This run uses the IHP SG13G2 PDK with a modified .lib file. The gates' delay, capacitance and power values were changed, so the results differ from those of the original IHP SG13G2. The other PDK files (.lef, .gds, wire RC) are unchanged.

--- src/rtl/serial_reg_loader.sv ---
// Serial front-end for signal_generator: receives 8-bit register frames over a
// 3-wire link, queues them, and replays each as a slow setup/strobe/hold write.
module serial_reg_loader #(
  parameter int FIFO_DEPTH    = 4,
  parameter int SETUP_CYCLES  = 4,
  parameter int STROBE_CYCLES = 256,
  parameter int HOLD_CYCLES   = 4
) (
  input  logic       clk,
  input  logic       rst,
  input  logic       en,
  input  logic       ser_clk,
  input  logic       ser_data,
  input  logic       ser_cs_n,
  output logic       write_strobe,
  output logic [2:0] address,
  output logic [4:0] data,
  output logic       busy,
  output logic       fifo_full,
  output logic       overflow
);

  localparam int PTR_W   = $clog2(FIFO_DEPTH);
  localparam int CNT_W   = $clog2(FIFO_DEPTH + 1);
  localparam int MAX_SU  = (SETUP_CYCLES > STROBE_CYCLES) ? SETUP_CYCLES : STROBE_CYCLES;
  localparam int MAX_CYC = (MAX_SU > HOLD_CYCLES) ? MAX_SU : HOLD_CYCLES;
  localparam int TMR_W   = $clog2(MAX_CYC + 1);

  typedef enum logic [1:0] {IDLE, SETUP, STROBE, HOLD} state_t;

  logic [1:0]       clk_sync;
  logic [1:0]       data_sync;
  logic [1:0]       cs_sync;
  logic             prev_sync_clk;
  logic             ser_rise;

  logic [7:0]       shift_reg;
  logic [2:0]       bit_cnt;
  logic             frame_ready;

  logic [7:0]       mem [FIFO_DEPTH];
  logic [PTR_W-1:0] wr_ptr;
  logic [PTR_W-1:0] rd_ptr;
  logic [CNT_W-1:0] count;
  logic             push_ok;
  logic             pop;
  logic [7:0]       head;

  state_t           state;
  logic [TMR_W-1:0] timer;

  // Chip select resets to the inactive level so reception starts cleanly.
  always_ff @(posedge clk) begin
    if (rst) begin
      clk_sync      <= 2'b00;
      data_sync     <= 2'b00;
      cs_sync       <= 2'b11;
      prev_sync_clk <= 1'b0;
    end else begin
      clk_sync      <= {clk_sync[0], ser_clk};
      data_sync     <= {data_sync[0], ser_data};
      cs_sync       <= {cs_sync[0], ser_cs_n};
      prev_sync_clk <= clk_sync[1];
    end
  end

  assign ser_rise = clk_sync[1] & ~prev_sync_clk;

  // The shift register already holds the whole frame one cycle before the
  // push, and the slow bit clock guarantees it is stable for that cycle.
  always_ff @(posedge clk) begin
    if (rst) begin
      shift_reg   <= 8'd0;
      bit_cnt     <= 3'd0;
      frame_ready <= 1'b0;
    end else begin
      frame_ready <= 1'b0;
      if (cs_sync[1]) begin
        bit_cnt <= 3'd0;
      end else if (ser_rise) begin
        shift_reg <= {shift_reg[6:0], data_sync[1]};
        bit_cnt   <= bit_cnt + 3'd1;
        if (bit_cnt == 3'd7) begin
          frame_ready <= 1'b1;
        end
      end
    end
  end

  assign fifo_full = (count == CNT_W'(FIFO_DEPTH));
  assign pop       = (state == IDLE) && en && (count != '0);
  assign push_ok   = frame_ready && (!fifo_full || pop);
  assign head      = mem[rd_ptr];

  always_ff @(posedge clk) begin
    if (push_ok) begin
      mem[wr_ptr] <= shift_reg;
    end
  end

  // A simultaneous pop frees the slot, so a full FIFO still accepts the push.
  always_ff @(posedge clk) begin
    if (rst) begin
      wr_ptr   <= '0;
      rd_ptr   <= '0;
      count    <= '0;
      overflow <= 1'b0;
    end else begin
      if (push_ok) begin
        wr_ptr <= wr_ptr + PTR_W'(1);
      end
      if (pop) begin
        rd_ptr <= rd_ptr + PTR_W'(1);
      end
      if (frame_ready && fifo_full && !pop) begin
        overflow <= 1'b1;
      end
      case ({push_ok, pop})
        2'b10:   count <= count + CNT_W'(1);
        2'b01:   count <= count - CNT_W'(1);
        default: count <= count;
      endcase
    end
  end

  always_ff @(posedge clk) begin
    if (rst) begin
      state        <= IDLE;
      timer        <= '0;
      write_strobe <= 1'b0;
      address      <= 3'd0;
      data         <= 5'd0;
      busy         <= 1'b0;
    end else begin
      case (state)
        IDLE: begin
          if (pop) begin
            address <= head[7:5];
            data    <= head[4:0];
            timer   <= TMR_W'(SETUP_CYCLES - 1);
            busy    <= 1'b1;
            state   <= SETUP;
          end
        end
        SETUP: begin
          if (timer == '0) begin
            write_strobe <= 1'b1;
            timer        <= TMR_W'(STROBE_CYCLES - 1);
            state        <= STROBE;
          end else begin
            timer <= timer - TMR_W'(1);
          end
        end
        STROBE: begin
          if (timer == '0) begin
            write_strobe <= 1'b0;
            timer        <= TMR_W'(HOLD_CYCLES - 1);
            state        <= HOLD;
          end else begin
            timer <= timer - TMR_W'(1);
          end
        end
        HOLD: begin
          if (timer == '0) begin
            busy  <= 1'b0;
            state <= IDLE;
          end else begin
            timer <= timer - TMR_W'(1);
          end
        end
        default: state <= IDLE;
      endcase
    end
  end

endmodule

--- config.mk ---
export PLATFORM = ihp-sg13g2
export DESIGN_NAME = serial_reg_loader
export DESIGN_NICKNAME = d
export VERILOG_FILES = /design/src/rtl/serial_reg_loader.sv
export SDC_FILE = /design/constraint.sdc
export NUM_CORES = 1
export LEC_CHECK = 0
export BUFFER_PORTS_ARGS = -buffer_cell sg13g2_buf_1
export CORE_ASPECT_RATIO = 0.5
export CORE_MARGIN = 24
export CORE_UTILIZATION = 45
export CTS_CLUSTER_SIZE = 8
export DETAILED_ROUTE_END_ITERATION = 6
export LIB_FILES = /design/modified/sg13g2_stdcell_typ_1p20V_25C.lib
export PLACE_DENSITY = 0.68
export SYNTH_ARGS = -nofsm -noshare
export SYNTH_HDL_FRONTEND = slang
export SYNTH_SLANG_ARGS = --single-unit
--- constraint.sdc ---
create_clock -name clk -period 1.65 [get_ports clk]
set_input_delay 0.0825 -clock clk [delete_from_list [all_inputs] [get_ports clk]]
set_output_delay 0.0825 -clock clk [all_outputs]
set_load 0.01 [all_outputs]
--- ihp-sg13g2_excerpts/config.mk ---
# From ihp-sg13g2/config.mk (excerpt)
# The design's config.mk overrides what is set with ?=.
export DONT_USE_CELLS += \
sg13g2_lgcp_1 \
sg13g2_sighold \
sg13g2_slgcp_1 \
sg13g2_dfrbp_2
export IO_PLACER_V ?= Metal2
export IO_PLACER_H ?= Metal3
export CORE_MARGIN ?= 17.5
export PLACE_DENSITY ?= 0.65
export MIN_ROUTING_LAYER    ?= Metal2
export MAX_ROUTING_LAYER    ?= Metal5
--- ihp-sg13g2_excerpts/tech.lef ---
# From ihp-sg13g2/lef/sg13g2_tech.lef (excerpt)
LAYER Metal1
  TYPE ROUTING ;
  DIRECTION HORIZONTAL ;
  PITCH 0.42 ;
  WIDTH 0.16 ;
END Metal1
LAYER Metal2
  TYPE ROUTING ;
  DIRECTION VERTICAL ;
  PITCH 0.48 ;
  WIDTH 0.20 ;
END Metal2
LAYER Metal3
  TYPE ROUTING ;
  DIRECTION HORIZONTAL ;
  PITCH 0.42 ;
  WIDTH 0.20 ;
END Metal3
LAYER Metal4
  TYPE ROUTING ;
  DIRECTION VERTICAL ;
  PITCH 0.48 ;
  WIDTH 0.20 ;
END Metal4
LAYER Metal5
  TYPE ROUTING ;
  DIRECTION HORIZONTAL ;
  PITCH 0.42 ;
  WIDTH 0.20 ;
END Metal5
# From ihp-sg13g2/lef/sg13g2_stdcell.lef (excerpt)
SITE CoreSite
  CLASS CORE ;
  SIZE 0.48 BY 3.78 ;
END CoreSite
--- ihp-sg13g2_excerpts/setRC.tcl ---
# From ihp-sg13g2/setRC.tcl (excerpt)
# kohm/um and pF/um, for estimates until the routed wires are extracted.
set_layer_rc -layer Metal2 -resistance 2.53519E-03 -capacitance 1.69121E-04
set_layer_rc -layer Metal3 -resistance 1.54329E-03 -capacitance 1.82832E-04
set_layer_rc -layer Metal4 -resistance 6.31424E-04 -capacitance 1.66454E-04
set_layer_rc -layer Metal5 -resistance 6.84051E-04 -capacitance 8.57431E-05
set_wire_rc -signal -resistance 2.07259E-03 -capacitance 1.73072E-04
set_wire_rc -clock -resistance 2.48603E-03 -capacitance 1.44812E-04
--- ihp-sg13g2_excerpts/modified/cells.lib ---
/* modified .lib (not the original values) */
/* Excerpt of the modified library that the flow read. It holds, for a selection of cell families,
   the type with the most instances after synthesis (run 1). Some cells of the worst setup path
   after synthesis (run 1) are included. Some of that path's arcs have their delay table, with only
   the index points near the path's slews and loads. Of an arc's conditions, only those that set its
   delay on the path are kept. Further tables are examples, with their first few index points only.
   Everything else is left out. */
/* /design/modified/sg13g2_stdcell_typ_1p20V_25C.lib (modified) */
library (sg13g2_stdcell_typ_1p20V_25C) {
  delay_model : table_lookup;
  capacitive_load_unit (1,pf);
  leakage_power_unit : "1pW";
  time_unit : "1ns";
  voltage_unit : "1V";
  nom_voltage : 1.2;
  power_lut_template (POWER_7x7ds1) {
    variable_1 : input_transition_time;
    variable_2 : total_output_net_capacitance;
  }
  lu_table_template (TIMING_DELAY_7x7ds1) {
    variable_1 : input_net_transition;
    variable_2 : total_output_net_capacitance;
  }
  power_lut_template (passive_POWER_7x1ds1) {
    variable_1 : input_transition_time;
  }
  cell (sg13g2_a21o_1) {
    area : 12.7008;
    pin (X) {
      direction : "output";
      function : "((A1*A2)+B1)";
      timing () {
        related_pin : "A2";
        timing_sense : positive_unate;
        timing_type : combinational;
        when : "!B1";
        cell_fall (TIMING_DELAY_7x7ds1) {
          index_1 ("0.0186, 0.0966, 0.174");
          index_2 ("0.001, 0.0234");
          values ( \
            "0.120664, 0.19804", \
            "0.158165, 0.23633", \
            "0.184264, 0.26408" \
          );
        }
      }
    }
    pin (A1) {
      direction : "input";
      capacitance : 0.00260888;
      rise_capacitance : 0.00260158;
      fall_capacitance : 0.00261618;
    }
    pin (A2) {
      direction : "input";
      capacitance : 0.00269505;
      rise_capacitance : 0.00273733;
      fall_capacitance : 0.00265275;
    }
    pin (B1) {
      direction : "input";
      capacitance : 0.00252636;
      rise_capacitance : 0.00258812;
      fall_capacitance : 0.00246462;
    }
  }
  cell (sg13g2_a21oi_1) {
    area : 9.072;
    cell_leakage_power : 129.359;
    pin (Y) {
      direction : "output";
      function : "!((A1*A2)+B1)";
      internal_power () {
        related_pin : "B1";
        rise_power (POWER_7x7ds1) {
          index_1 ("0.0186, 0.0966, 0.174");
          index_2 ("0.001, 0.0234");
          values ( \
            "0.00189611, 0.00227442", \
            "0.00184585, 0.00206401", \
            "0.00197606, 0.00199928" \
          );
        }
      }
    }
    pin (A1) {
      direction : "input";
      capacitance : 0.00289336;
      rise_capacitance : 0.00286648;
      fall_capacitance : 0.00292024;
    }
    pin (A2) {
      direction : "input";
      capacitance : 0.00292751;
      rise_capacitance : 0.00297199;
      fall_capacitance : 0.00288303;
    }
    pin (B1) {
      direction : "input";
      capacitance : 0.00276316;
      rise_capacitance : 0.00283085;
      fall_capacitance : 0.00269548;
    }
  }
  cell (sg13g2_and2_1) {
    area : 9.072;
    cell_leakage_power : 101.831;
    pin (X) {
      direction : "output";
      function : "(A*B)";
      timing () {
        related_pin : "A";
        timing_sense : positive_unate;
        timing_type : combinational;
        cell_rise (TIMING_DELAY_7x7ds1) {
          index_1 ("0.0186, 0.0966");
          index_2 ("0.001, 0.0234, 0.039");
          values ( \
            "0.0636456, 0.129679, 0.171634", \
            "0.0945477, 0.161515, 0.203397" \
          );
        }
      }
    }
    pin (A) {
      direction : "input";
      capacitance : 0.0020849;
      rise_capacitance : 0.00208638;
      fall_capacitance : 0.00208341;
    }
    pin (B) {
      direction : "input";
      capacitance : 0.00207962;
      rise_capacitance : 0.00212339;
      fall_capacitance : 0.00203585;
    }
  }
  cell (sg13g2_buf_1) {
    area : 7.2576;
    cell_leakage_power : 100.388;
    pin (X) {
      direction : "output";
      function : "A";
      timing () {
        related_pin : "A";
        timing_sense : positive_unate;
        timing_type : combinational;
        cell_rise (TIMING_DELAY_7x7ds1) {
          index_1 ("0.0186, 0.0966");
          index_2 ("0.001, 0.0234");
          values ( \
            "0.056162, 0.130306", \
            "0.093761, 0.168628" \
          );
        }
      }
    }
    pin (A) {
      direction : "input";
      capacitance : 0.00221812;
      rise_capacitance : 0.00224688;
      fall_capacitance : 0.00218937;
    }
  }
  cell (sg13g2_dfrbpq_1) {
    area : 48.9888;
    cell_leakage_power : 500.306;
    pin (Q) {
      direction : "output";
      function : "IQ";
      timing () {
        related_pin : "CLK";
        timing_sense : non_unate;
        timing_type : rising_edge;
        cell_fall (TIMING_DELAY_7x7ds1) {
          index_1 ("0.0186, 0.0966");
          index_2 ("0.001, 0.0234");
          values ( \
            "0.168171, 0.227939", \
            "0.209164, 0.26907" \
          );
        }
      }
    }
    pin (CLK) {
      direction : "input";
      capacitance : 0.00315744;
      rise_capacitance : 0.00338506;
      fall_capacitance : 0.00289187;
      internal_power () {
        rise_power (passive_POWER_7x1ds1) {
          index_1 ("0.0186, 0.0966, 0.174");
          values ( \
            "0.0106049, 0.0102341, 0.0102594" \
          );
        }
      }
    }
    pin (D) {
      direction : "input";
      capacitance : 0.00161837;
      rise_capacitance : 0.00160686;
      fall_capacitance : 0.00162988;
    }
    pin (RESET_B) {
      direction : "input";
      capacitance : 0.00579879;
      rise_capacitance : 0.00581011;
      fall_capacitance : 0.00578935;
    }
    ff (IQ,IQN) {
      clear : "RESET_B'";
      clocked_on : "CLK";
      next_state : "D";
    }
  }
  cell (sg13g2_inv_1) {
    area : 5.4432;
    cell_leakage_power : 35.2818;
    pin (Y) {
      direction : "output";
      function : "!(A)";
      timing () {
        related_pin : "A";
        timing_sense : negative_unate;
        timing_type : combinational;
        cell_rise (TIMING_DELAY_7x7ds1) {
          index_1 ("0.0186, 0.0966, 0.174");
          index_2 ("0.001, 0.0234, 0.039");
          values ( \
            "0.0201534, 0.083199, 0.125574", \
            "0.0390367, 0.124831, 0.168895", \
            "0.0484701, 0.157809, 0.207012" \
          );
        }
      }
    }
    pin (A) {
      direction : "input";
      capacitance : 0.00255203;
      rise_capacitance : 0.00259809;
      fall_capacitance : 0.00250598;
    }
  }
  cell (sg13g2_mux2_1) {
    area : 18.144;
    cell_leakage_power : 229.095;
    pin (X) {
      direction : "output";
      function : "(!S*A0)+(S*A1)";
      timing () {
        related_pin : "S";
        timing_sense : negative_unate;
        timing_type : combinational;
        when : "(A0 * !A1)";
        cell_fall (TIMING_DELAY_7x7ds1) {
          index_1 ("0.174, 0.3294");
          index_2 ("0.001, 0.0234");
          values ( \
            "0.255111, 0.342082", \
            "0.295392, 0.382487" \
          );
        }
      }
      internal_power () {
        related_pin : "S";
        rise_power (POWER_7x7ds1) {
          index_1 ("0.0186, 0.0966, 0.174");
          index_2 ("0.001, 0.0234");
          values ( \
            "0.00762449, 0.00794419", \
            "0.00754776, 0.00785125", \
            "0.00752155, 0.00776557" \
          );
        }
      }
    }
    pin (A0) {
      direction : "input";
      capacitance : 0.00289177;
      rise_capacitance : 0.00293593;
      fall_capacitance : 0.0028476;
    }
    pin (A1) {
      direction : "input";
      capacitance : 0.00299999;
      rise_capacitance : 0.00304398;
      fall_capacitance : 0.00295601;
    }
    pin (S) {
      direction : "input";
      capacitance : 0.00525232;
      rise_capacitance : 0.00530045;
      fall_capacitance : 0.00520419;
    }
  }
  cell (sg13g2_nand2_1) {
    area : 7.2576;
    cell_leakage_power : 46.31;
    pin (Y) {
      direction : "output";
      function : "!(A*B)";
    }
    pin (A) {
      direction : "input";
      capacitance : 0.00271277;
      rise_capacitance : 0.00275198;
      fall_capacitance : 0.00267357;
    }
    pin (B) {
      direction : "input";
      capacitance : 0.00279943;
      rise_capacitance : 0.00291027;
      fall_capacitance : 0.00268859;
    }
  }
  cell (sg13g2_nand2_2) {
    area : 10.8864;
    pin (Y) {
      direction : "output";
      function : "!(A*B)";
      timing () {
        related_pin : "B";
        timing_sense : negative_unate;
        timing_type : combinational;
        cell_fall (TIMING_DELAY_7x7ds1) {
          index_1 ("0.0966, 0.174, 0.3294, 0.6408");
          index_2 ("0.001, 0.0468");
          values ( \
            "0.0659588, 0.195676", \
            "0.0813352, 0.231958", \
            "0.100553, 0.291526", \
            "0.125521, 0.384652" \
          );
        }
      }
    }
    pin (A) {
      direction : "input";
      capacitance : 0.00525612;
      rise_capacitance : 0.00534317;
      fall_capacitance : 0.00516909;
    }
    pin (B) {
      direction : "input";
      capacitance : 0.00537034;
      rise_capacitance : 0.00559517;
      fall_capacitance : 0.00514551;
    }
  }
  cell (sg13g2_nor2_1) {
    area : 7.2576;
    cell_leakage_power : 82.0943;
    pin (Y) {
      direction : "output";
      function : "!(A+B)";
    }
    pin (A) {
      direction : "input";
      capacitance : 0.00361841;
      rise_capacitance : 0.00358449;
      fall_capacitance : 0.00365232;
    }
    pin (B) {
      direction : "input";
      capacitance : 0.00347368;
      rise_capacitance : 0.0035614;
      fall_capacitance : 0.00338595;
    }
  }
  cell (sg13g2_nor3_2) {
    area : 16.3296;
    pin (Y) {
      direction : "output";
      function : "!(A+B+C)";
      timing () {
        related_pin : "C";
        timing_sense : negative_unate;
        timing_type : combinational;
        cell_rise (TIMING_DELAY_7x7ds1) {
          index_1 ("0.0186, 0.0966");
          index_2 ("0.001, 0.0468, 0.078");
          values ( \
            "0.0513907, 0.281414, 0.433742", \
            "0.0771754, 0.313951, 0.467076" \
          );
        }
      }
    }
    pin (A) {
      direction : "input";
      capacitance : 0.00685403;
      rise_capacitance : 0.00677575;
      fall_capacitance : 0.00693231;
    }
    pin (B) {
      direction : "input";
      capacitance : 0.00684464;
      rise_capacitance : 0.00684268;
      fall_capacitance : 0.00684659;
    }
    pin (C) {
      direction : "input";
      capacitance : 0.0066305;
      rise_capacitance : 0.00683435;
      fall_capacitance : 0.00642664;
    }
  }
  cell (sg13g2_o21ai_1) {
    area : 9.072;
    cell_leakage_power : 83.5824;
    pin (Y) {
      direction : "output";
      function : "!((A1+A2)*B1)";
      timing () {
        related_pin : "A1";
        timing_sense : negative_unate;
        timing_type : combinational;
        cell_rise (TIMING_DELAY_7x7ds1) {
          index_1 ("0.0186, 0.0966");
          index_2 ("0.001, 0.0234");
          values ( \
            "0.0494627, 0.165484", \
            "0.0705577, 0.189464" \
          );
        }
      }
    }
    pin (A1) {
      direction : "input";
      capacitance : 0.00374242;
      rise_capacitance : 0.00384524;
      fall_capacitance : 0.0036396;
    }
    pin (A2) {
      direction : "input";
      capacitance : 0.00370807;
      rise_capacitance : 0.00391557;
      fall_capacitance : 0.00350056;
    }
    pin (B1) {
      direction : "input";
      capacitance : 0.00356269;
      rise_capacitance : 0.00366258;
      fall_capacitance : 0.0034628;
    }
  }
  cell (sg13g2_or2_1) {
    area : 9.072;
    cell_leakage_power : 72.3838;
    pin (X) {
      direction : "output";
      function : "(A+B)";
      timing () {
        related_pin : "A";
        timing_sense : positive_unate;
        timing_type : combinational;
        cell_rise (TIMING_DELAY_7x7ds1) {
          index_1 ("0.0186, 0.0966, 0.174");
          index_2 ("0.001, 0.0234, 0.039");
          values ( \
            "0.052421, 0.113777, 0.15417", \
            "0.0869833, 0.148826, 0.189268", \
            "0.109272, 0.171924, 0.212327" \
          );
        }
      }
    }
    pin (A) {
      direction : "input";
      capacitance : 0.0021725;
      rise_capacitance : 0.00216418;
      fall_capacitance : 0.00218081;
    }
    pin (B) {
      direction : "input";
      capacitance : 0.00202147;
      rise_capacitance : 0.00206708;
      fall_capacitance : 0.00197584;
    }
  }
  cell (sg13g2_tiehi) {
    area : 7.2576;
    cell_leakage_power : 48.1949;
    pin (L_HI) {
      direction : "output";
      function : "1";
    }
  }
  cell (sg13g2_xnor2_1) {
    area : 14.5152;
    cell_leakage_power : 190.872;
    pin (Y) {
      direction : "output";
      function : "!(A^B)";
      timing () {
        related_pin : "A";
        timing_sense : non_unate;
        timing_type : combinational;
        cell_rise (TIMING_DELAY_7x7ds1) {
          index_1 ("0.0186, 0.0966, 0.174");
          index_2 ("0.001, 0.0234");
          values ( \
            "0.0516763, 0.177094", \
            "0.0778409, 0.207654", \
            "0.0940948, 0.234049" \
          );
        }
      }
    }
    pin (A) {
      direction : "input";
      capacitance : 0.00505961;
      rise_capacitance : 0.00508948;
      fall_capacitance : 0.00502974;
    }
    pin (B) {
      direction : "input";
      capacitance : 0.00457948;
      rise_capacitance : 0.00459865;
      fall_capacitance : 0.00456031;
    }
  }
}
The following results are with the modified .lib, not the original.
# The excerpt's cells in the synthesized netlist (run 1)
synth_cells_by_type:
  columns: ["lib_cell", "count", "area_um2"]
  rows:
  - ["dfrbpq_1", 80, 3919.1]
  - ["nand2_1", 39, 283.0]
  - ["mux2_1", 34, 616.9]
  - ["a21oi_1", 33, 299.4]
  - ["nor2_1", 15, 108.9]
  - ["buf_1", 12, 87.1]
  - ["o21ai_1", 10, 90.7]
  - ["inv_1", 9, 49.0]
  - ["or2_1", 6, 54.4]
  - ["xnor2_1", 4, 58.1]
  - ["a21o_1", 4, 50.8]
  - ["and2_1", 3, 27.2]
  - ["nor3_2", 2, 32.7]
  - ["nand2_2", 1, 10.9]
  - ["tiehi", 1, 7.3]
  - ["other types (14)", 62, 870.9]
  - ["total", 315, 6566.3]

# Cell delays on the worst setup path before layout (run 1)
# No wires, ideal clock.
synth_path_start:
  path_type: "reg2reg"
  launch_clk_at_ns: 0.0000
synth_path_arcs:
  columns: ["lib_cell", "pins", "edges", "input_transition_ns", "load_pF", "cell_delay_ns"]
  rows:
  - ["dfrbpq_1", "CLK -> Q", "rise -> fall", 0.0000, 0.0207, 0.2110]
  - ["nor2_2", "A -> Y", "fall -> rise", 0.0774, 0.0375, 0.1898]
  - ["nand2_2", "B -> Y", "rise -> fall", 0.1919, 0.0082, 0.1080]
  - ["a21o_1", "A2 -> X", "fall -> fall", 0.0646, 0.0128, 0.1840]
  - ["nor3_2", "C -> Y", "fall -> rise", 0.0675, 0.0424, 0.2793]
  - ["mux2_1", "S -> X", "rise -> fall", 0.3284, 0.0016, 0.2976]
synth_path_end:
  arrival_time_ns: 1.2697
  t_required_ns: 1.5127
  slack_ns: 0.2430

The following results are with the modified .lib, not the original.
==> report_table.html, run 1 <==
<table>
<tr><th>Metric</th><th>Value</th></tr>
<tr><th colspan="2">Status</th></tr>
<tr><td>Result of the run</td><td>complete, but fails checks</td></tr>
<tr><td>Violated checks</td><td>fanout limit</td></tr>
<tr><th colspan="2">Synth</th></tr>
<tr><td>Yosys reg bits</td><td>80</td></tr>
<tr><td>Library cell occupying the most area in the post-synthesis netlist</td><td>sg13g2_dfrbpq_1</td></tr>
<tr><td>Count of different cell masters after synthesis</td><td>29</td></tr>
<tr><td>Top cell type's share of synthesized area</td><td>0.5968</td></tr>
<tr><td>Count of synthesis-stage warnings from yosys</td><td>1</td></tr>
<tr><td>Cell count after synthesis</td><td>315</td></tr>
<tr><td>Dominant cells by area after synthesis</td><td>sg13g2_dfrbpq_1, sg13g2_mux2_1, sg13g2_mux4_1</td></tr>
<tr><td>Most used standard cells in the synthesized netlist</td><td>sg13g2_dfrbpq_1, sg13g2_nand2_1, sg13g2_mux2_1</td></tr>
<tr><td>Most repeated cell in the gate-level netlist after synthesis</td><td>sg13g2_dfrbpq_1</td></tr>
<tr><td>Dominant synthesized flop cell</td><td>sg13g2_dfrbpq_1</td></tr>
<tr><td>Sequential-to-total area share from yosys stat</td><td>0.5968</td></tr>
<tr><td>Mean instance size in the synthesized netlist</td><td>20.85 um^2</td></tr>
<tr><td>Synth Cell Area</td><td>0.006566 mm^2</td></tr>
<tr><th colspan="2">Hold path</th></tr>
<tr><td>Worst min-delay path class</td><td>in -&gt; reg</td></tr>
<tr><td>Hold Path Depth</td><td>2</td></tr>
<tr><td>Worst min-delay path startpoint</td><td>rst</td></tr>
<tr><td>Hold endpoint</td><td>timer[4]$_SDFFE_PP0P_</td></tr>
<tr><th colspan="2">STA</th></tr>
<tr><td>RSZ-0062 raised after global routing</td><td>no</td></tr>
<tr><td>Rel. slew slack</td><td>0.8173</td></tr>
<tr><td>Transition time at the pin with the least slew margin</td><td>458.2 ps</td></tr>
<tr><td>Clock Skews</td><td>3.772 ps</td></tr>
<tr><td>Final Slew Violations</td><td>0</td></tr>
<tr><td>Post-Route Setup TNS</td><td>0 ps</td></tr>
<tr><td>Period minus WS final</td><td>1510 ps</td></tr>
<tr><td>Highest achievable clock rate</td><td>662.5 MHz</td></tr>
<tr><td>Fraction of the cycle the final worst path needs</td><td>0.9149</td></tr>
<tr><td>Setup Viol. Count Final</td><td>0</td></tr>
<tr><td>Max-fanout violation count</td><td>1</td></tr>
<tr><td>Fin. Hold Viols</td><td>0</td></tr>
<tr><th colspan="2">Routing</th></tr>
<tr><td>Wire per inst</td><td>22.76 um</td></tr>
<tr><td>Drt via density</td><td>5.583</td></tr>
<tr><td>Total length of routed Metal4 wires</td><td>122 um</td></tr>
<tr><td>Amount of wire on Metal3 after detailed routing</td><td>4172 um</td></tr>
<tr><td>DRC violation count after routing</td><td>0</td></tr>
<tr><td>Metal2 layer wirelength in the final routing</td><td>5627 um</td></tr>
<tr><td>Number of search-and-repair iterations in the first detailed-routing pass</td><td>4</td></tr>
<tr><td>Via count</td><td>2434</td></tr>
<tr><td>Final ANT Viol Nets</td><td>0</td></tr>
<tr><td>DRT Wirelength</td><td>9922 um</td></tr>
<tr><td>Drt first-iter violations</td><td>76</td></tr>
<tr><td>DR top layer</td><td>Metal4</td></tr>
<tr><th colspan="2">Floorplanning</th></tr>
<tr><td>Top-level port count</td><td>18</td></tr>
<tr><td>Initial standard-cell utilization of the core</td><td>0.4854</td></tr>
<tr><td>Die Width</td><td>218.8 um</td></tr>
<tr><td>Die area</td><td>0.02920 mm^2</td></tr>
<tr><td>Placement row count</td><td>21</td></tr>
<tr><td>Area of the placeable core</td><td>0.01353 mm^2</td></tr>
<tr><td>Tapcells inserted</td><td>0</td></tr>
<tr><td>Die height</td><td>133.4 um</td></tr>
<tr><th colspan="2">Cells and area</th></tr>
<tr><td>Number of filler cells placed in the layout</td><td>666</td></tr>
<tr><td>Fin util</td><td>0.5993</td></tr>
<tr><td>Fraction of layout instances using a drive strength above 1</td><td>0.06193</td></tr>
<tr><td>Number of flip-flops under the largest register name</td><td>32</td></tr>
<tr><td>Nets</td><td>444</td></tr>
<tr><td>Diodes inserted</td><td>0</td></tr>
<tr><td>Area delta synth-&gt;final</td><td>23.46%</td></tr>
<tr><th colspan="2">GRT</th></tr>
<tr><td>First-pass GRT wire length</td><td>16420 um</td></tr>
<tr><td>Maximum number of pins on one net before global-route repair</td><td>17</td></tr>
<tr><td>GRT overflow</td><td>0</td></tr>
<tr><td>Aggregate global-route resource usage</td><td>0.04881</td></tr>
<tr><td>Number of antenna violations at the first check in global routing</td><td>0</td></tr>
<tr><td>Via count of the first global-routing pass</td><td>2625</td></tr>
<tr><th colspan="2">Placed design</th></tr>
<tr><td>Post-DP HPWL</td><td>7265 um</td></tr>
<tr><td>Final weighted congestion of routability-driven global placement</td><td>0.4611</td></tr>
<tr><td>PortBufs</td><td>17</td></tr>
<tr><th colspan="2">Clocking</th></tr>
<tr><td>Number of buffers created by CTS</td><td>17</td></tr>
<tr><td>Number of buffers between clock root and the deepest sink</td><td>2</td></tr>
<tr><td>Count of buffers added by post-CTS timing repair for setup</td><td>0</td></tr>
<tr><td>TritonCTS Sinks</td><td>80</td></tr>
<tr><td>TritonCTS clock tree</td><td>done</td></tr>
<tr><td>Root Buffer</td><td>sg13g2_buf_8</td></tr>
<tr><td>CTS H-tree lvls</td><td>4</td></tr>
<tr><td>Clock transition time at the flip-flop clock pins of the worst setup and hold paths</td><td>30 ps</td></tr>
<tr><td>Worst-Skew Late Latency</td><td>330 ps</td></tr>
<tr><th colspan="2">Worst setup path</th></tr>
<tr><td>Reg-to-reg slack, setup</td><td>140 ps</td></tr>
<tr><td>Type of the worst setup path</td><td>reg -&gt; reg</td></tr>
<tr><td>Worst-path fanout max</td><td>8</td></tr>
<tr><td>FF-to-FF path depth</td><td>5</td></tr>
<tr><td>Critical register-to-register path startpoint</td><td>state[0]$_SDFFE_PP0P_</td></tr>
<tr><td>Data arrival time at the worst-slack endpoint</td><td>1710 ps</td></tr>
<tr><td>Required time worst endpoint</td><td>1850 ps</td></tr>
<tr><td>Startpoint class of the critical path</td><td>flop</td></tr>
<tr><td>Element type at the critical path end</td><td>flop</td></tr>
<tr><td>Reg2Reg Capture Point</td><td>mem[2][2]$_DFFE_PP_</td></tr>
<tr><th colspan="2">Job</th></tr>
<tr><td>Maximum Capacitance Violations</td><td>0</td></tr>
<tr><th colspan="2">Power and ir drop</th></tr>
<tr><td>Leakage power summed over all cells</td><td>0.3339 uW</td></tr>
<tr><td>Highest ir drop seen on vdd</td><td>4529 uV</td></tr>
<tr><td>Power per unit of standard cell area</td><td>615.1 mW/mm^2</td></tr>
</table>
[worst max-delay path by stage]
| stage | startpoint | to | slack (ps) | depth (start not counted) |
|---|---|---|---|---|
| after floorplan | state[1]$_SDFFE_PP0P_ | mem[0][0]$_DFFE_PP_ | 240 | 5 |
| after global placement | count[2]$_SDFFE_PP0P_ | mem[1][6]$_DFFE_PP_ | 120 | 6 |
| after detailed placement | count[2]$_SDFFE_PP0P_ | mem[1][2]$_DFFE_PP_ | 80 | 6 |
| after CTS | count[2]$_SDFFE_PP0P_ | mem[1][1]$_DFFE_PP_ | 70 | 6 |
| after global routing | state[0]$_SDFFE_PP0P_ | address[1]$_SDFFE_PP0P_ | 6 | 6 |
| final | state[0]$_SDFFE_PP0P_ | mem[2][2]$_DFFE_PP_ | 140 | 5 |
[per-stage QoR]
step                      instance area [um^2]  cells  setup slack (ps)  hold WS [ps]  total power, uW
after floorplan                           7140    394             243.0         183.2             2959
after global placement                    7307    416             123.1         249.4             3014
after detailed placement                  7307    416             83.40         253.3             3031
after CTS                                 8105    436             72.89         2.611             5020
after global routing                      8107    436             6.311         24.03             5155
final                                     8107    436             140.5         17.93             4987
[layout make-up]
cell class                 count  area, um^2  share of cell area
timing repair buffer          40       342.9             0.04230
multi-input combinational    210        2466              0.3042
sequential                    80        3919              0.4834
clock buffer                  17       749.3             0.09244
tie                           80       580.6             0.07162
inverter                       9       48.99            0.006043
[where the power goes]
| part | internal [uW] | total (uW) | switching (uW) |
|---|---|---|---|
| logic | 141 | 352 | 210 |
| clock network | 1350 | 1970 | 621 |
| registers | 2620 | 2660 | 45.2 |
[worst max-delay path: stages, from the launching register on]
cell and delay, ps:
sg13g2_dfrbpq_1 240, sg13g2_nor2_2 130, sg13g2_nand2_2 100, sg13g2_a21o_1 190, sg13g2_nor3_2 380, sg13g2_mux2_1 330
[routing by layer]
metal	GRT usage	vias to the layer above
Metal2	0.1278	1078
Metal5	0	-
Metal4	0	0
Metal1	-	1327
Metal3	0.07398	29
[cell usage in the layout, fill, tap and decap left out, types with 3 or more instances in the layout]
cell / count
sg13g2_a21o_1: 4
sg13g2_a21oi_1: 33
sg13g2_and2_1: 3
sg13g2_buf_1: 31
sg13g2_buf_16: 16
sg13g2_buf_2: 5
sg13g2_dfrbpq_1: 80
sg13g2_dlygate4sd3_1: 3
sg13g2_inv_1: 9
sg13g2_mux2_1: 34
sg13g2_mux4_1: 8
sg13g2_nand2_1: 39
sg13g2_nand2b_1: 6
sg13g2_nand3_1: 6
sg13g2_nand3b_1: 6
sg13g2_nor2_1: 15
sg13g2_nor2b_1: 9
sg13g2_nor3_1: 11
sg13g2_nor4_1: 5
sg13g2_o21ai_1: 10
sg13g2_or2_1: 6
sg13g2_or3_1: 3
sg13g2_tiehi: 80
sg13g2_xnor2_1: 4
[repair_timing]
action / CTS / global route
hold buffers: 3 / 0
resized for setup: 0 / 1
hold endpoints to repair: 3 / 0
endpoints found under the setup margin: 0 / 8
[cells by family after synthesis]
family | Yosys count | share of synthesized area
compound gates | 48 | 0.06936
buf+inv | 24 | 0.02653
other cells | 1 | 0.001105
flops | 80 | 0.5968
mux | 42 | 0.1404
simple gates | 114 | 0.1525
xor+xnor | 6 | 0.01326
Note: power is estimated with default switching activity, not from simulation.
==> run 2: changes to the inputs <==
Settings changed: PLACE_DENSITY 0.68 to 0.7.
Clock period 1.65 ns to 1.3 ns, I/O delays scaled along.
The following results are with the modified .lib, not the original.
==> report_table.html, run 2 (synthesized netlist as in run 1, its figures left out) <==
<table>
<tr><th>Metric</th><th>Value</th></tr>
<tr><th colspan="2">Cells and area</th></tr>
<tr><td>Nets</td><td>468</td></tr>
<tr><td>Diodes inserted</td><td>0</td></tr>
<tr><td>Highest-count cells in the layout ignoring fill and taps</td><td>sg13g2_tiehi, sg13g2_dfrbpq_1, sg13g2_buf_1, sg13g2_nand2_1, sg13g2_mux2_1</td></tr>
<tr><td>Fraction of layout instances using a drive strength above 1</td><td>0.09283</td></tr>
<tr><td>Fin area</td><td>0.008529 mm^2</td></tr>
<tr><td>Number of flip-flops under the largest register name</td><td>32</td></tr>
<tr><td>Fin util</td><td>0.6306</td></tr>
<tr><td>Most common cell after layout, fill and taps aside</td><td>sg13g2_tiehi</td></tr>
<tr><td>Area delta synth-&gt;final</td><td>29.90%</td></tr>
<tr><th colspan="2">Clocking</th></tr>
<tr><td>Worst-Skew Late Latency</td><td>340 ps</td></tr>
<tr><td>TritonCTS Sinks</td><td>80</td></tr>
<tr><td>Clock transition time at the flip-flop clock pins of the worst setup and hold paths</td><td>30 ps</td></tr>
<tr><td>TritonCTS clock tree</td><td>done</td></tr>
<tr><td>Number of buffers created by CTS</td><td>17</td></tr>
<tr><td>CTS H-tree lvls</td><td>4</td></tr>
<tr><td>Root Buffer</td><td>sg13g2_buf_8</td></tr>
<tr><td>Number of buffers between clock root and the deepest sink</td><td>2</td></tr>
<tr><th colspan="2">Worst setup path</th></tr>
<tr><td>Element type at the critical path end</td><td>flop</td></tr>
<tr><td>Data arrival time at the worst-slack endpoint</td><td>1440 ps</td></tr>
<tr><td>Type of the worst setup path</td><td>reg -&gt; reg</td></tr>
<tr><td>Worst setup path start</td><td>timer[1]$_SDFFE_PP0P_</td></tr>
<tr><td>Critical register-to-register path startpoint</td><td>timer[1]$_SDFFE_PP0P_</td></tr>
<tr><td>Startpoint class of the critical path</td><td>flop</td></tr>
<tr><td>FF-to-FF path depth</td><td>6</td></tr>
<tr><td>Worst-path fanout max</td><td>5</td></tr>
<tr><td>Required time worst endpoint</td><td>1490 ps</td></tr>
<tr><th colspan="2">STA</th></tr>
<tr><td>Rel. slew slack</td><td>0.8870</td></tr>
<tr><td>Final-layout worst hold slack</td><td>24.75 ps</td></tr>
<tr><td>Max-fanout violation count</td><td>1</td></tr>
<tr><td>Fin. Hold Viols</td><td>0</td></tr>
<tr><td>Fraction of the cycle the final worst path needs</td><td>0.9619</td></tr>
<tr><td>Final Slew Violations</td><td>0</td></tr>
<tr><td>Clock Skews</td><td>8.800 ps</td></tr>
<tr><td>Setup Viol. Count Final</td><td>0</td></tr>
<tr><td>Transition time at the pin with the least slew margin</td><td>283.5 ps</td></tr>
<tr><td>Highest achievable clock rate</td><td>799.7 MHz</td></tr>
<tr><td>RSZ-0062 raised after global routing</td><td>yes</td></tr>
<tr><td>Period minus WS final</td><td>1251 ps</td></tr>
<tr><th colspan="2">GRT</th></tr>
<tr><td>Global-route track usage on Metal4</td><td>0.001839</td></tr>
<tr><td>Maximum number of pins on one net before global-route repair</td><td>17</td></tr>
<tr><td>Number of antenna violations at the first check in global routing</td><td>0</td></tr>
<tr><td>GRT overflow</td><td>0</td></tr>
<tr><td>Aggregate global-route resource usage</td><td>0.05147</td></tr>
<tr><td>Routing usage on Metal3</td><td>0.08053</td></tr>
<tr><td>Most heavily used metal layer in global routing</td><td>Metal2</td></tr>
<tr><td>Via count of the first global-routing pass</td><td>2676</td></tr>
<tr><td>First-pass GRT wire length</td><td>16900 um</td></tr>
<tr><td>Metal2 track demand over resource in global routing</td><td>0.1296</td></tr>
<tr><th colspan="2">Power and ir drop</th></tr>
<tr><td>NetSw</td><td>1214 uW</td></tr>
<tr><td>Leakage power summed over all cells</td><td>0.3174 uW</td></tr>
<tr><td>Part of the total power dissipated in sequential elements</td><td>0.511</td></tr>
<tr><td>Clock share of power</td><td>0.407</td></tr>
<tr><td>Highest ir drop seen on vdd</td><td>8789 uV</td></tr>
<tr><td>Switching Share</td><td>0.1841</td></tr>
<tr><td>Part of the power in combinational logic</td><td>0.083</td></tr>
<tr><td>Power per unit of standard cell area</td><td>772.9 mW/mm^2</td></tr>
<tr><td>Internal portion of total power</td><td>5378 uW</td></tr>
<tr><th colspan="2">Status</th></tr>
<tr><td>Violated checks</td><td>fanout limit</td></tr>
<tr><td>Result of the run</td><td>complete, but fails checks</td></tr>
<tr><th colspan="2">Routing</th></tr>
<tr><td>Wire per inst</td><td>22.51 um</td></tr>
<tr><td>Metal2 layer wirelength in the final routing</td><td>6122 um</td></tr>
<tr><td>Final ANT Viol Nets</td><td>0</td></tr>
<tr><td>DRC violation count after routing</td><td>0</td></tr>
<tr><td>Number of search-and-repair iterations in the first detailed-routing pass</td><td>4</td></tr>
<tr><td>Drt via density</td><td>5.494</td></tr>
<tr><td>DRT Wirelength</td><td>10670 um</td></tr>
<tr><td>Via count</td><td>2604</td></tr>
<tr><td>Amount of wire on Metal3 after detailed routing</td><td>4388 um</td></tr>
<tr><td>Total length of routed Metal4 wires</td><td>145 um</td></tr>
<tr><td>Drt first-iter violations</td><td>135</td></tr>
<tr><th colspan="2">Placed design</th></tr>
<tr><td>Final weighted congestion of routability-driven global placement</td><td>0.4616</td></tr>
<tr><td>PortBufs</td><td>17</td></tr>
<tr><td>Post-placement cell area</td><td>0.007508 mm^2</td></tr>
<tr><td>Post-DP HPWL</td><td>7500 um</td></tr>
<tr><th colspan="2">Floorplanning</th></tr>
<tr><td>Top-level port count</td><td>18</td></tr>
<tr><td>Die Width</td><td>218.8 um</td></tr>
<tr><td>Placement row count</td><td>21</td></tr>
<tr><td>Die height</td><td>133.4 um</td></tr>
<tr><td>Area of the placeable core</td><td>0.01353 mm^2</td></tr>
<tr><td>Die area</td><td>0.02920 mm^2</td></tr>
<tr><td>Initial standard-cell utilization of the core</td><td>0.4854</td></tr>
<tr><td>Tapcells inserted</td><td>0</td></tr>
<tr><th colspan="2">Hold path</th></tr>
<tr><td>Worst min-delay path startpoint</td><td>rst</td></tr>
<tr><td>Hold Path Depth</td><td>2</td></tr>
<tr><td>Worst min-delay path class</td><td>in -&gt; reg</td></tr>
<tr><th colspan="2">Job</th></tr>
<tr><td>Maximum Capacitance Violations</td><td>0</td></tr>
</table>
==> run 2: timing repair <==
action                                  in CTS  in global routing
setup buffers                                2                  6
hold buffers                                 3                  0
endpoints found under the setup margin       7                 27
hold endpoints to repair                     3                  0
pin swaps                                    0                  3
gates resized for setup                      0                  7
==> run 2: per-stage QoR <==
step	TNS, ps	setup slack [ps]	power, uW	cells
final	0	49.48	6593	474
after global routing	-171.1	-37.59	6805	474
after CTS	0	28.42	6594	468
after detailed placement	-69.02	-58.76	3893	432
after global placement	-19.08	-19.08	3869	432
after floorplan	-1516	-105.9	3757	394
==> run 2: critical path, stage by stage (launching register included) <==
cell and delay [ps]:
sg13g2_dfrbpq_1 220, sg13g2_or3_1 230, sg13g2_nor4_2 200, sg13g2_nand2b_2 170
sg13g2_buf_8 100, sg13g2_o21ai_1 60, sg13g2_a21oi_1 120
==> run 2: power by group through the flow <==
stage | clock [uW] | sequential, uW | combinational [uW]
after detailed placement | 0 | 3400 | 492
after CTS | 2720 | 3370 | 504
after floorplan | 0 | 3390 | 364
after global routing | 2830 | 3370 | 603
final | 2680 | 3370 | 544
after global placement | 0 | 3400 | 473
==> run 2: cell type report <==
class | instances | area, um^2
Fill cell | 636 | 4997
Sequential cell | 80 | 3923
Multi-Input combinational cell | 210 | 2520
Clock buffer | 31 | 851.0
Timing Repair Buffer | 64 | 606.0
Tie cell | 80 | 580.6
Inverter | 9 | 48.99
==> run 2: final timing paths <==
kind | endpoint | slack [ps]
max | timer[2]$_SDFFE_PP0P_ | 50
min | rd_ptr[0]$_SDFFE_PP0P_ | 20
max reg2reg | timer[2]$_SDFFE_PP0P_ | 50
min reg2reg | clk_sync[1]$_SDFF_PP0_ | 290
==> run 2: routing by layer <==
| layer | part of all wire | up-vias |
|---|---|---|
| Metal2 | 0.57 | 1169 |
| Metal3 | 0.41 | 33 |
| Metal5 | 0.0011 | - |
| Metal4 | 0.014 | 2 |
| Metal1 | - | 1400 |
==> run 3: changes to the inputs <==
--- a/config.mk
+++ b/config.mk
@@ -12,4 +12,5 @@
 export CTS_CLUSTER_SIZE = 8
 export DETAILED_ROUTE_END_ITERATION = 6
+export GPL_TIMING_DRIVEN = 0
 export LIB_FILES = /design/modified/sg13g2_stdcell_typ_1p20V_25C.lib
 export PLACE_DENSITY = 0.7
==> constraint.sdc (replaced) <==
create_clock -name clk -period 1.3 [get_ports clk]
set_input_delay 0.26 -clock clk [delete_from_list [all_inputs] [get_ports clk]]
set_output_delay 0.26 -clock clk [all_outputs]
set_load 0.01 [all_outputs]
The following results are with the modified .lib, not the original.
==> report_table.html, run 3 (synthesized netlist as in run 1, its figures left out) <==
<table>
<tr><th>Metric</th><th>Value</th></tr>
<tr><th colspan="2">Clocking</th></tr>
<tr><td>Number of hold-repair buffers added at the cts stage</td><td>0</td></tr>
<tr><td>Number of buffers between clock root and the deepest sink</td><td>2</td></tr>
<tr><td>Root Buffer</td><td>sg13g2_buf_8</td></tr>
<tr><td>TritonCTS clock tree</td><td>done</td></tr>
<tr><td>CTS H-tree lvls</td><td>4</td></tr>
<tr><td>Worst-Skew Late Latency</td><td>340 ps</td></tr>
<tr><td>Number of buffers created by CTS</td><td>17</td></tr>
<tr><td>Clock transition time at the flip-flop clock pins of the worst setup and hold paths</td><td>30 ps</td></tr>
<tr><td>TritonCTS Sinks</td><td>80</td></tr>
<tr><th colspan="2">STA</th></tr>
<tr><td>Max-fanout violation count</td><td>1</td></tr>
<tr><td>Highest achievable clock rate</td><td>775.9 MHz</td></tr>
<tr><td>Period minus WS final</td><td>1289 ps</td></tr>
<tr><td>Final-layout worst hold slack</td><td>89.04 ps</td></tr>
<tr><td>Clock Skews</td><td>8.000 ps</td></tr>
<tr><td>Final Slew Violations</td><td>0</td></tr>
<tr><td>Fraction of the cycle the final worst path needs</td><td>0.9914</td></tr>
<tr><td>Post-route setup slack</td><td>11.22 ps</td></tr>
<tr><td>Setup Viol. Count Final</td><td>0</td></tr>
<tr><td>RSZ-0062 raised after global routing</td><td>yes</td></tr>
<tr><td>Transition time at the pin with the least slew margin</td><td>338.0 ps</td></tr>
<tr><td>Rel. slew slack</td><td>0.8652</td></tr>
<tr><td>Fin. Hold Viols</td><td>0</td></tr>
<tr><th colspan="2">Placed design</th></tr>
<tr><td>Post-DP HPWL</td><td>7810 um</td></tr>
<tr><td>PortBufs</td><td>17</td></tr>
<tr><td>Final weighted congestion of routability-driven global placement</td><td>0.4614</td></tr>
<tr><td>Placed insts</td><td>423</td></tr>
<tr><td>Setup slack after placement</td><td>-568.3 ps</td></tr>
<tr><th colspan="2">Cells and area</th></tr>
<tr><td>Fraction of layout instances using a drive strength above 1</td><td>0.1054</td></tr>
<tr><td>Nets</td><td>477</td></tr>
<tr><td>Most common cell after layout, fill and taps aside</td><td>sg13g2_tiehi</td></tr>
<tr><td>Fin util</td><td>0.6354</td></tr>
<tr><td>Highest-count cells in the layout ignoring fill and taps</td><td>sg13g2_tiehi, sg13g2_buf_1, sg13g2_dfrbpq_1, sg13g2_nand2_1, sg13g2_mux2_1</td></tr>
<tr><td>Combined area of the multi-input logic cells</td><td>0.002520 mm^2</td></tr>
<tr><td>Diodes inserted</td><td>0</td></tr>
<tr><td>Number of filler cells placed in the layout</td><td>646</td></tr>
<tr><td>FF+latch area</td><td>0.003930 mm^2</td></tr>
<tr><td>Non-Filler Instances</td><td>484</td></tr>
<tr><td>Area delta synth-&gt;final</td><td>30.89%</td></tr>
<tr><td>Number of flip-flops under the largest register name</td><td>32</td></tr>
<tr><th colspan="2">Power and ir drop</th></tr>
<tr><td>Highest ir drop seen on vdd</td><td>10070 uV</td></tr>
<tr><td>Power per unit of standard cell area</td><td>768.5 mW/mm^2</td></tr>
<tr><td>Leakage power summed over all cells</td><td>0.3127 uW</td></tr>
<tr><th colspan="2">Routing</th></tr>
<tr><td>Via count</td><td>2680</td></tr>
<tr><td>DRT Wirelength</td><td>11520 um</td></tr>
<tr><td>Final ANT Viol Nets</td><td>0</td></tr>
<tr><td>Amount of wire on Metal3 after detailed routing</td><td>4735 um</td></tr>
<tr><td>DRC violation count after routing</td><td>0</td></tr>
<tr><td>Drt via density</td><td>5.537</td></tr>
<tr><td>Number of search-and-repair iterations in the first detailed-routing pass</td><td>4</td></tr>
<tr><td>Drt first-iter violations</td><td>146</td></tr>
<tr><td>Wire per inst</td><td>23.81 um</td></tr>
<tr><td>Total length of routed Metal4 wires</td><td>466 um</td></tr>
<tr><td>Metal2 layer wirelength in the final routing</td><td>6321 um</td></tr>
<tr><th colspan="2">Worst setup path</th></tr>
<tr><td>Largest delay share family, worst path</td><td>simple AND/OR/NAND/NOR gates</td></tr>
<tr><td>Element type at the critical path end</td><td>flop</td></tr>
<tr><td>Worst-path fanout max</td><td>8</td></tr>
<tr><td>Data arrival time at the worst-slack endpoint</td><td>1490 ps</td></tr>
<tr><td>Master of the slowest instance on the critical path</td><td>sg13g2_dfrbpq_2</td></tr>
<tr><td>Maximum cell stage delay along the critical path</td><td>220 ps</td></tr>
<tr><td>Type of the worst setup path</td><td>reg -&gt; reg</td></tr>
<tr><td>Combined buffer and inverter count along the critical path</td><td>2</td></tr>
<tr><td>Required time worst endpoint</td><td>1500 ps</td></tr>
<tr><td>Startpoint class of the critical path</td><td>flop</td></tr>
<tr><td>CP Cell Sequence</td><td>nor2_2 -&gt; nand2_2 -&gt; a21oi_2 -&gt; nand3_1 -&gt; buf_4 -&gt; buf_16 -&gt; mux2_1</td></tr>
<tr><th colspan="2">Floorplanning</th></tr>
<tr><td>Placement row count</td><td>21</td></tr>
<tr><td>Area of the placeable core</td><td>0.01353 mm^2</td></tr>
<tr><td>Initial standard-cell utilization of the core</td><td>0.4854</td></tr>
<tr><td>Die height</td><td>133.4 um</td></tr>
<tr><td>Die Width</td><td>218.8 um</td></tr>
<tr><td>Tapcells inserted</td><td>0</td></tr>
<tr><td>Top-level port count</td><td>18</td></tr>
<tr><td>Die area</td><td>0.02920 mm^2</td></tr>
<tr><th colspan="2">GRT</th></tr>
<tr><td>Aggregate global-route resource usage</td><td>0.05564</td></tr>
<tr><td>Maximum number of pins on one net before global-route repair</td><td>17</td></tr>
<tr><td>First-pass GRT wire length</td><td>18250 um</td></tr>
<tr><td>Via count of the first global-routing pass</td><td>2752</td></tr>
<tr><td>GRT overflow</td><td>0</td></tr>
<tr><td>Number of antenna violations at the first check in global routing</td><td>0</td></tr>
<tr><th colspan="2">Hold path</th></tr>
<tr><td>Worst min-delay path class</td><td>in -&gt; reg</td></tr>
<tr><th colspan="2">Status</th></tr>
<tr><td>Violated checks</td><td>fanout limit</td></tr>
<tr><td>Result of the run</td><td>complete, but fails checks</td></tr>
<tr><th colspan="2">Job</th></tr>
<tr><td>Maximum Capacitance Violations</td><td>0</td></tr>
</table>
## run 3: cell types whose count changed in the layout (fill, tap and decap cells not counted), sizes merged
cell         previous run  this run
dlygate4sd3             3         0
buf                    92       105
## run 3: final cells by class
class | count | area share
inverters | 9 | 0.005911
repair buffers | 60 | 0.06228
clock buffers | 32 | 0.09985
multi-input cells | 210 | 0.2932
tie cells | 80 | 0.06755
flip-flops and latches | 80 | 0.4573
plain buffers | 13 | 0.01393
## run 3: worst paths after layout
check	slack [ps]	start	cells past startpoint	endpoint
worst max-delay path	10	state[1]$_SDFFE_PP0P_	7	mem[1][3]$_DFFE_PP_
worst min-delay path	90	ser_data	2	data_sync[0]$_SDFF_PP0_
worst max register to register	10	state[1]$_SDFFE_PP0P_	7	mem[1][3]$_DFFE_PP_
worst min register to register	290	clk_sync[0]$_SDFF_PP0_	1	clk_sync[1]$_SDFF_PP0_
## run 3: what timing repair did
| item | 4_1_cts | 5_1_grt |
|---|---|---|
| pin swaps | 8 | 11 |
| endpoints found under the setup margin | 60 | 63 |
| hold endpoints to repair | 0 | 0 |
| resized for setup | 19 | 13 |
| setup buffers | 20 | 14 |
## run 3: layer usage
metal	vias to the layer above	global-route usage	share of wire
Metal1	1417	-	-
Metal2	1186	0.1378	0.55
Metal3	77	0.08826	0.41
Metal4	0	0.002758	0.040
Metal5	-	0	0
## run 3: report_power, final
part / internal, uW / switching (uW)
Clock: 1840 / 866
Sequential: 3320 / 51.6
Combinational: 211 / 314
Total: 5370 / 1230
## run 3: worst reg2reg max path, stage by stage (launching register included)
cell and delay (ps):
sg13g2_dfrbpq_2 220, sg13g2_nor2_2 120, sg13g2_nand2_2 110, sg13g2_a21oi_2 130
sg13g2_nand3_1 150, sg13g2_buf_4 130, sg13g2_buf_16 90, sg13g2_mux2_1 190
## run 3: through the flow
stage / area, um^2 / TNS (ps) / power [uW]
6_report: 8595 / 0 / 6605
5_1_grt: 8595 / -2316 / 6816
4_1_cts: 8481 / -450.1 / 6625
3_5_place_dp: 7361 / -23980 / 3871
3_3_place_gp: 7274 / -13950 / 3840
2_1_floorplan: 7151 / -1516 / 3757
